[src/rtl/stw_time_counter_pkg.sv]
// Shared constants and helpers for the stopwatch time counter.
package stw_pkg;

    localparam int unsigned DIG_W            = 4;
    localparam int unsigned DISP_W           = 8;
    localparam int unsigned DIG_MAX10        = 9;
    localparam int unsigned DIG_MAX6         = 5;
    localparam int unsigned TICK_DIV_DEFAULT = 10000;
    localparam int unsigned PRESC_W_DEFAULT  = 16;

    // Value a digit takes on the next edge given its increment and carry-out.
    function automatic logic [DIG_W-1:0] bcd_next(input logic [DIG_W-1:0] q,
                                                  input logic             inc,
                                                  input logic             carry);
        logic [DIG_W-1:0] r;
        r = q;
        if (inc) begin
            r = carry ? DIG_W'(0) : q + DIG_W'(1);
        end
        return r;
    endfunction

endpackage

[src/rtl/stw_time_counter_if.sv]
// Control inputs and display/status outputs of the stopwatch time counter.
interface stw_time_counter_if;
    import stw_pkg::*;

    logic              stw_on;
    logic              stw_rst_n;
    logic              lap_hold;
    logic [DISP_W-1:0] cs_bcd;
    logic [DISP_W-1:0] sec_bcd;
    logic [DISP_W-1:0] min_bcd;
    logic              tick;
    logic              ovf;

    modport master (
        output stw_on, stw_rst_n, lap_hold,
        input  cs_bcd, sec_bcd, min_bcd, tick, ovf
    );

    modport slave (
        input  stw_on, stw_rst_n, lap_hold,
        output cs_bcd, sec_bcd, min_bcd, tick, ovf
    );

endinterface

[src/rtl/stw_time_counter_bcd_digit.sv]
// One BCD digit counting 0..MAX with a combinational carry-out on terminal count.
module bcd_digit
    import stw_pkg::*;
#(
    parameter int unsigned MAX = DIG_MAX10
) (
    input  logic             clock,
    input  logic             reset,
    input  logic             clr,
    input  logic             inc,
    output logic [DIG_W-1:0] q,
    output logic             carry
);

    logic [DIG_W-1:0] r_q;
    logic             w_term;

    assign w_term = (r_q == DIG_W'(MAX));
    assign carry  = inc & w_term;
    assign q      = r_q;

    // Digit register: reset and clear win over increment.
    always_ff @(posedge clock) begin
        if (reset) begin
            r_q <= '0;
        end else if (clr) begin
            r_q <= '0;
        end else if (inc) begin
            r_q <= w_term ? DIG_W'(0) : r_q + DIG_W'(1);
        end
    end

endmodule

[src/rtl/stw_time_counter.sv]
// Stopwatch timebase: centisecond prescaler, MM:SS.CC BCD cascade, lap-hold display.
module stw_time_counter
    import stw_pkg::*;
#(
    parameter int unsigned TICK_DIV = TICK_DIV_DEFAULT,
    parameter int unsigned PRESC_W  = PRESC_W_DEFAULT
) (
    input  logic               clock,
    input  logic               reset,
    stw_time_counter_if.slave  bus
);

    localparam logic [PRESC_W-1:0] PRESC_LAST = PRESC_W'(TICK_DIV - 1);

    logic [PRESC_W-1:0] r_presc;
    logic [DISP_W-1:0]  r_cs_bcd;
    logic [DISP_W-1:0]  r_sec_bcd;
    logic [DISP_W-1:0]  r_min_bcd;
    logic               r_tick;
    logic               r_ovf;

    logic               w_clr;
    logic               w_inc;
    logic               w_wrap;
    logic [DIG_W-1:0]   w_q_cs0, w_q_cs1, w_q_sec0, w_q_sec1, w_q_min0, w_q_min1;
    logic               w_c_cs0, w_c_cs1, w_c_sec0, w_c_sec1, w_c_min0, w_c_min1;
    logic [DISP_W-1:0]  w_cs_nxt;
    logic [DISP_W-1:0]  w_sec_nxt;
    logic [DISP_W-1:0]  w_min_nxt;

    assign w_clr  = ~bus.stw_rst_n;
    assign w_inc  = bus.stw_on & (r_presc == PRESC_LAST);
    assign w_wrap = w_c_min1;

    // Prescaler advances only while enabled so partial ticks survive a pause.
    always_ff @(posedge clock) begin
        if (reset || w_clr) begin
            r_presc <= '0;
        end else if (bus.stw_on) begin
            r_presc <= (r_presc == PRESC_LAST) ? PRESC_W'(0) : r_presc + PRESC_W'(1);
        end
    end

    bcd_digit #(.MAX(DIG_MAX10)) u_cs0 (
        .clock(clock), .reset(reset), .clr(w_clr), .inc(w_inc),
        .q(w_q_cs0), .carry(w_c_cs0)
    );
    bcd_digit #(.MAX(DIG_MAX10)) u_cs1 (
        .clock(clock), .reset(reset), .clr(w_clr), .inc(w_c_cs0),
        .q(w_q_cs1), .carry(w_c_cs1)
    );
    bcd_digit #(.MAX(DIG_MAX10)) u_sec0 (
        .clock(clock), .reset(reset), .clr(w_clr), .inc(w_c_cs1),
        .q(w_q_sec0), .carry(w_c_sec0)
    );
    bcd_digit #(.MAX(DIG_MAX6)) u_sec1 (
        .clock(clock), .reset(reset), .clr(w_clr), .inc(w_c_sec0),
        .q(w_q_sec1), .carry(w_c_sec1)
    );
    bcd_digit #(.MAX(DIG_MAX10)) u_min0 (
        .clock(clock), .reset(reset), .clr(w_clr), .inc(w_c_sec1),
        .q(w_q_min0), .carry(w_c_min0)
    );
    bcd_digit #(.MAX(DIG_MAX6)) u_min1 (
        .clock(clock), .reset(reset), .clr(w_clr), .inc(w_c_min0),
        .q(w_q_min1), .carry(w_c_min1)
    );

    // Post-edge live count, so the display and tick line up in the same cycle.
    always_comb begin
        w_cs_nxt  = {bcd_next(w_q_cs1,  w_c_cs0,  w_c_cs1),  bcd_next(w_q_cs0,  w_inc,    w_c_cs0)};
        w_sec_nxt = {bcd_next(w_q_sec1, w_c_sec0, w_c_sec1), bcd_next(w_q_sec0, w_c_cs1,  w_c_sec0)};
        w_min_nxt = {bcd_next(w_q_min1, w_c_min0, w_c_min1), bcd_next(w_q_min0, w_c_sec1, w_c_min0)};
    end

    // Display, tick and sticky overflow; lap-hold freezes only the display.
    always_ff @(posedge clock) begin
        if (reset || w_clr) begin
            r_cs_bcd  <= '0;
            r_sec_bcd <= '0;
            r_min_bcd <= '0;
            r_tick    <= 1'b0;
            r_ovf     <= 1'b0;
        end else begin
            r_tick <= w_inc;
            if (w_wrap) begin
                r_ovf <= 1'b1;
            end
            if (!bus.lap_hold) begin
                r_cs_bcd  <= w_cs_nxt;
                r_sec_bcd <= w_sec_nxt;
                r_min_bcd <= w_min_nxt;
            end
        end
    end

    assign bus.cs_bcd  = r_cs_bcd;
    assign bus.sec_bcd = r_sec_bcd;
    assign bus.min_bcd = r_min_bcd;
    assign bus.tick    = r_tick;
    assign bus.ovf     = r_ovf;

endmodule

[src/flat_wrapper.sv]
// flat-port wrapper written by rule: the top's interface ports become plain ports
module stw_time_counter_flat import stw_pkg::*;
#(
    parameter int unsigned TICK_DIV = TICK_DIV_DEFAULT,
    parameter int unsigned PRESC_W  = PRESC_W_DEFAULT
)
  (clock, reset, bus_stw_on, bus_stw_rst_n, bus_lap_hold, bus_cs_bcd, bus_sec_bcd, bus_min_bcd, bus_tick, bus_ovf);
  stw_time_counter_if bus_i ();
  input  logic clock;
  input  logic reset;
  input wire logic [$bits(bus_i.stw_on)-1:0] bus_stw_on;
  input wire logic [$bits(bus_i.stw_rst_n)-1:0] bus_stw_rst_n;
  input wire logic [$bits(bus_i.lap_hold)-1:0] bus_lap_hold;
  output wire logic [$bits(bus_i.cs_bcd)-1:0] bus_cs_bcd;
  output wire logic [$bits(bus_i.sec_bcd)-1:0] bus_sec_bcd;
  output wire logic [$bits(bus_i.min_bcd)-1:0] bus_min_bcd;
  output wire logic [$bits(bus_i.tick)-1:0] bus_tick;
  output wire logic [$bits(bus_i.ovf)-1:0] bus_ovf;
  assign bus_i.stw_on = bus_stw_on;
  assign bus_i.stw_rst_n = bus_stw_rst_n;
  assign bus_i.lap_hold = bus_lap_hold;
  assign bus_cs_bcd = bus_i.cs_bcd;
  assign bus_sec_bcd = bus_i.sec_bcd;
  assign bus_min_bcd = bus_i.min_bcd;
  assign bus_tick = bus_i.tick;
  assign bus_ovf = bus_i.ovf;
  stw_time_counter #(.TICK_DIV(TICK_DIV), .PRESC_W(PRESC_W)) u_core (.clock(clock), .reset(reset), .bus(bus_i));
endmodule
[config.mk]
export PLATFORM = asap7
export DESIGN_NAME = stw_time_counter_flat
export DESIGN_NICKNAME = d
export VERILOG_FILES = /design/src/rtl/stw_time_counter_pkg.sv /design/src/rtl/stw_time_counter_if.sv /design/src/rtl/stw_time_counter_bcd_digit.sv /design/src/rtl/stw_time_counter.sv /design/src/flat_wrapper.sv
export SDC_FILE = /design/constraint.sdc
export NUM_CORES = 1
export LEC_CHECK = 0
export BUFFER_PORTS_ARGS = -buffer_cell BUFx2_ASAP7_75t_R
export CAP_MARGIN = 30
export CORE_ASPECT_RATIO = 1.1
export CORE_MARGIN = 1
export CORE_UTILIZATION = 50
export CORNER = WC
export CTS_CLUSTER_DIAMETER = 25
export DETAILED_ROUTE_END_ITERATION = 10
export PLACE_DENSITY = 0.72
export SLEW_MARGIN = 20
export SYNTH_ARGS = -nofsm -noshare
export SYNTH_HDL_FRONTEND = slang
export SYNTH_SLANG_ARGS = --single-unit
[constraint.sdc]
# times in ps, capacitances in fF
create_clock -name clock -period 449 [get_ports clock]
set_input_delay 44.9 -clock clock [delete_from_list [all_inputs] [get_ports clock]]
set_output_delay 44.9 -clock clock [all_outputs]
set_load 1 [all_outputs]
Yosys cells after proc, flatten, opt, wreduce, memory -nomap -nowiden --
Index checks and enable logic that the tools add are counted.
Storage, ports and cells: register bits after elaboration 66, input bits 5, output and inout bits 26, word-level logic and storage cells 55
Operators by class: add/subtract/negate cells 7, eq/ne operators 7, mux-type cells 19, bitwise logic cells 8, reductions and logical operators 2
Operators by type and width (count):
- 4-bit two-way mux | 18
- 4-bit by 1-bit adder with 4-bit output (second input constant) | 6
- 16-bit by 1-bit adder with 16-bit output (second input constant) | 1
- 16-bit by 14-bit equality test with 1-bit output (second input constant) | 1
- 4-bit equality test (second input constant) | 4
- 16-bit two-way mux | 1
- 4-bit by 3-bit equality test with 1-bit output (second input constant) | 2
- 1-bit bitwise AND | 7
- 2-bit OR reduction | 1
- 1-bit logical OR | 1
- 1-bit inverter | 1

Logic depth before layout (Yosys ltp) --
depth after elaboration 10, mapped depth 9, depth with buffers taken out 6

Modules after synthesis --
From an unflattened synthesis, not the netlist that was laid out.
Second synthesis, totals: cell total of the unflattened synthesis 420, area total of the unflattened synthesis 54.033 um2
By module, submodules not included:
- stw_time_counter | instances 1, cells an instance 268, area each 33.680 um2
- bcd_digit at u_core.u_cs0 ... | instances 4, cells an instance 27, area each 3.383 um2
- bcd_digit at u_core.u_min1 ... | instances 2, cells an instance 22, area each 3.412 um2

Least setup slack after synthesis --
Ideal clock, no wire load.
kind register to register, from reg u_core.r_presc[2], to reg u_core.r_min_bcd[5] (netlist: u_core.bus.min_bcd[5]), setup time 7.9 ps, data arrival time 499.5 ps, data required time 441.1 ps, setup slack -58.4 ps, stages on the path, launching flop included 9, buffers on the path 2, period minus slack after synthesis 507.4 ps, cells stage by stage DFFHQNx1 OR2x6 OR5x1 OR5x1 BUFx3 OR4x1 AO21x1 OA211x2 BUFx6f
On the way: cells in the longest elaborated chain, start to end 10
RTL lines:
- from (decl) | line stw_time_counter.sv:15 | logic [PRESC_W-1:0] r_presc;
- from (signal assigned) | line stw_time_counter.sv:40 | r_presc <= (r_presc == PRESC_LAST) ? PRESC_W'(0) : r_presc + PRESC_W'(1);
- 16-bit by 14-bit equality test with 1-bit output (*) | line stw_time_counter.sv:32 | assign w_inc = bus.stw_on & (r_presc == PRESC_LAST);
- 1-bit bitwise AND (*) | line stw_time_counter.sv:32
- 1-bit bitwise AND (*) (5 in a row) | line stw_time_counter_bcd_digit.sv:19 | assign carry = inc & w_term;
- 1-bit bitwise AND | line stw_time_counter_bcd_digit.sv:19
- 4-bit two-way mux | line stw_time_counter_pkg.sv:18 | r = carry ? DIG_W'(0) : q + DIG_W'(1);
- 4-bit two-way mux (*) | line stw_time_counter_pkg.sv:17 | if (inc) begin
- to (signal assigned) | line stw_time_counter.sv:92 | r_min_bcd <= w_min_nxt;
- to (decl) | line stw_time_counter.sv:18 | logic [DISP_W-1:0] r_min_bcd;
Mark *: on every way between the ends. The rest lies on a longest branch, timed or not. A chain may end at the register's enable or synchronous reset.

Worst setup path after layout --
from reg u_core.r_presc[3], to reg u_core.r_min_bcd[5] (netlist: u_core.bus.min_bcd[5])
The elaborated chain is that of the path after synthesis.

==> flow_summary.ini <==
[timing]
period_share_pct = 105
fin_crit_ps = 471
hold_ws_ps = 14.8
slew_violations = 0
setup_slack_ps = -21.6
hold_violations = 0
fmax_mhz = 2130
fin_worst_skew_ps = 8.42
totalNegativeSetupSlack_ps = -211
relSlewSlack_pct = 37.0
setup_violations = 22
tightest_slew_ps = 202
rsz0062_at_grt = true

[setup_path]
cp.arrival_ps = 560
worstPathRequired_ps = 538
cp-end-kind = register
criticalPathCategory = reg -> reg
worstPathMaxFanout = 8
worst_setup_path_start_kind = register

[clock_network]
numCtsBuffers = 9
cts_tree = built
clk_latency_ps = 94
cts_sinks = 66
htree_levels = 3
clockBufferDepth = 2
clk_pin_slew_worst_paths_ps = 46
root_buffer = BUFx2

[drt]
wl_um = 875
drt_iter0_drc = 55
drc_errors = 0
num_vias = 3438
drt_pass1_iterations = 4
vias_per_cell = 6.41
post_drt_wl_per_cell_um = 1.63
ant_nets = 0

[synthesis]
synth_seq_area_share_pct = 40.0
synth_fa_ha_area_share_pct = 0
synth_top_area_share_pct = 40.0
synth_comb_area_leader = simple AND/OR/NAND/NOR gates
synth_xor_area_share_pct = 5.69
synthTopCellsByArea = DFFHQNx1 40%, AND2x2 5.8%, INVx1 5.4%, AND3x1 5.3%, XNOR2x2 4.0%
synth_fp_nets = 392
synth_top_cell_by_area = DFFHQNx1
yosys_warnings = 1
syn_area_um2 = 48.2
synth_seq_cells = 66
synth_compound_area_share_pct = 12.2
syn_inst = 387
yosys.area_share.simple_pct = 32.7
synth.avg_cell_area_um2 = 0.124
synth_cell_type_count = 32

[final_layout]
nets = 465
fillers = 497
final_cells = 536
final_cell_mix = 89 x BUFx2, 66 x DFFHQNx1, 59 x INVx1
final_common_cell = BUFx2
antenna_cells = 0
fin_area_um2 = 56.7
area_growth_syn_to_layout_pct = 17.7
post-route-util_pct = 61.1
drive_gt1_share_pct = 39.6

[floorplanning]
rows = 37
die_x_um = 11.4
dieArea_um2 = 140
die_y_um = 12.3
ioPinCount = 31
core-area_um2 = 92.8
start_util_pct = 51.9

[global_route]
globalRouteOverflowTotal = 0
first_global_vias = 3300
grt_pass1_wl_mm = 1.47
grt_max_degree = 29
grt_usage_pct = 8.19

[placement]
gp_congestion = 0.560
dp_slack_ps = -11.9
portBuffers = 30
dp.cells = 514
dpl_cell_area_um2 = 54.7
place_hpwl_um = 664

[power_and_ir_drop]
ir_drop_uv = 1350
power_density_nw_per_um2 = 3820
power_mw = 0.217
p_leak_nw = 808

[status]
outcome = finished, violations left
violations = setup timing

[job]
cap_violations = 0

[worst_hold_path]
hold_class = in -> reg
==> cell usage after synthesis <==
cell,n
OA21x2,11
AOI21x1,5
AO21x1,15
BUFx6f,1
XNOR2x1,1
BUFx3,2
BUFx2,21
AND3x1,29
OR2x6,1
AOI211x1,1
XNOR2x2,12
OR3x1,19
OA211x2,10
OAI21x1,9
OR5x1,6
OR4x2,1
INVx1,59
NOR3x1,2
AO32x1,2
BUFx5,1
AND5x1,6
DFFHQNx1,66
AND2x2,32
AND4x1,14
OR3x2,2
NAND2x1,19
XOR2x2,4
OR4x1,13
OA31x2,1
OR2x2,4
NAND3x1,3
NOR2x1,15
==> report_power, final <==
part	switching (mW)	total, mW	internal, mW
clock	0.0434	0.0688	0.0254
sequential	0.000512	0.137	0.137
combinational	0.00610	0.0103	0.00359
==> worst max-delay path, cell delays in order (launching register included) <==
cell      delay (ps)
DFFHQNx1          98
OR2x6             49
OR5x1             69
OR5x1             98
OR4x1             67
AO21x1            35
OA211x2           48
==> worst paths after layout <==
path                     start                     to  slack [ps]  cells past startpoint
min reg2reg     u_core.bus.ovf         u_core.bus.ovf          79                      1
min                 bus_stw_on      u_core.r_presc[0]          15                      3
max reg2reg  u_core.r_presc[3]  u_core.bus.min_bcd[5]         -22                      6
max          u_core.r_presc[3]  u_core.bus.min_bcd[5]         -22                      6
==> kinds of logic (layout without fill, tap and decap cells) <==
logic type	Yosys count	after routing
and+or+nand+nor	166	166
DFF	66	66
AOI/OAI and AO/OA	54	54
xor gates and xnor gates	17	17
buffers and inverters	84	159
==> sequential cells by signal, summed over array words and instances, names as in the netlist, 4 cells and up <==
register and cells:
u_core.bus.min_bcd 8, u_core.u_cs1.q 4, u_core.r_presc 16, u_core.u_min0.q 4
u_core.u_sec1.q 4, u_core.bus.cs_bcd 8, u_core.bus.sec_bcd 8, u_core.u_sec0.q 4
u_core.u_min1.q 4, u_core.u_cs0.q 4
==> cell type report <==
| cell class | count | area [µm²] | share of cell area [%] |
|---|---|---|---|
| Inverter | 59 | 2.58 | 4.55 |
| Clock buffer | 13 | 1.04 | 1.83 |
| Multi-Input combinational cell | 237 | 25.1 | 44.3 |
| Timing Repair Buffer | 87 | 6.59 | 11.6 |
| Sequential cell | 66 | 19.2 | 33.9 |
| Tap cell | 74 | 2.16 | 3.81 |
==> repair_timing <==
item | 4_1_cts | 5_1_grt
endpoints found under the hold margin | 1 | 0
pin swaps | 5 | 6
hold buffers | 1 | 0
setup buffers | 2 | 6
endpoints found under the setup margin | 22 | 32
resized for setup | 2 | 5
==> per-layer routing <==
metal  vias up  part of all wire [%]  track usage [%]  wire (µm)
M1        1438                     -                -          -
M2        1830                    39             18.6        342
M3         141                    50             16.4        439
M4          29                   8.1             2.46         71
M5           0                   2.3             2.53         20
M6           0                     0                0          0
M7           -                     0                0          0
Note: power is estimated with default switching activity, not from simulation.
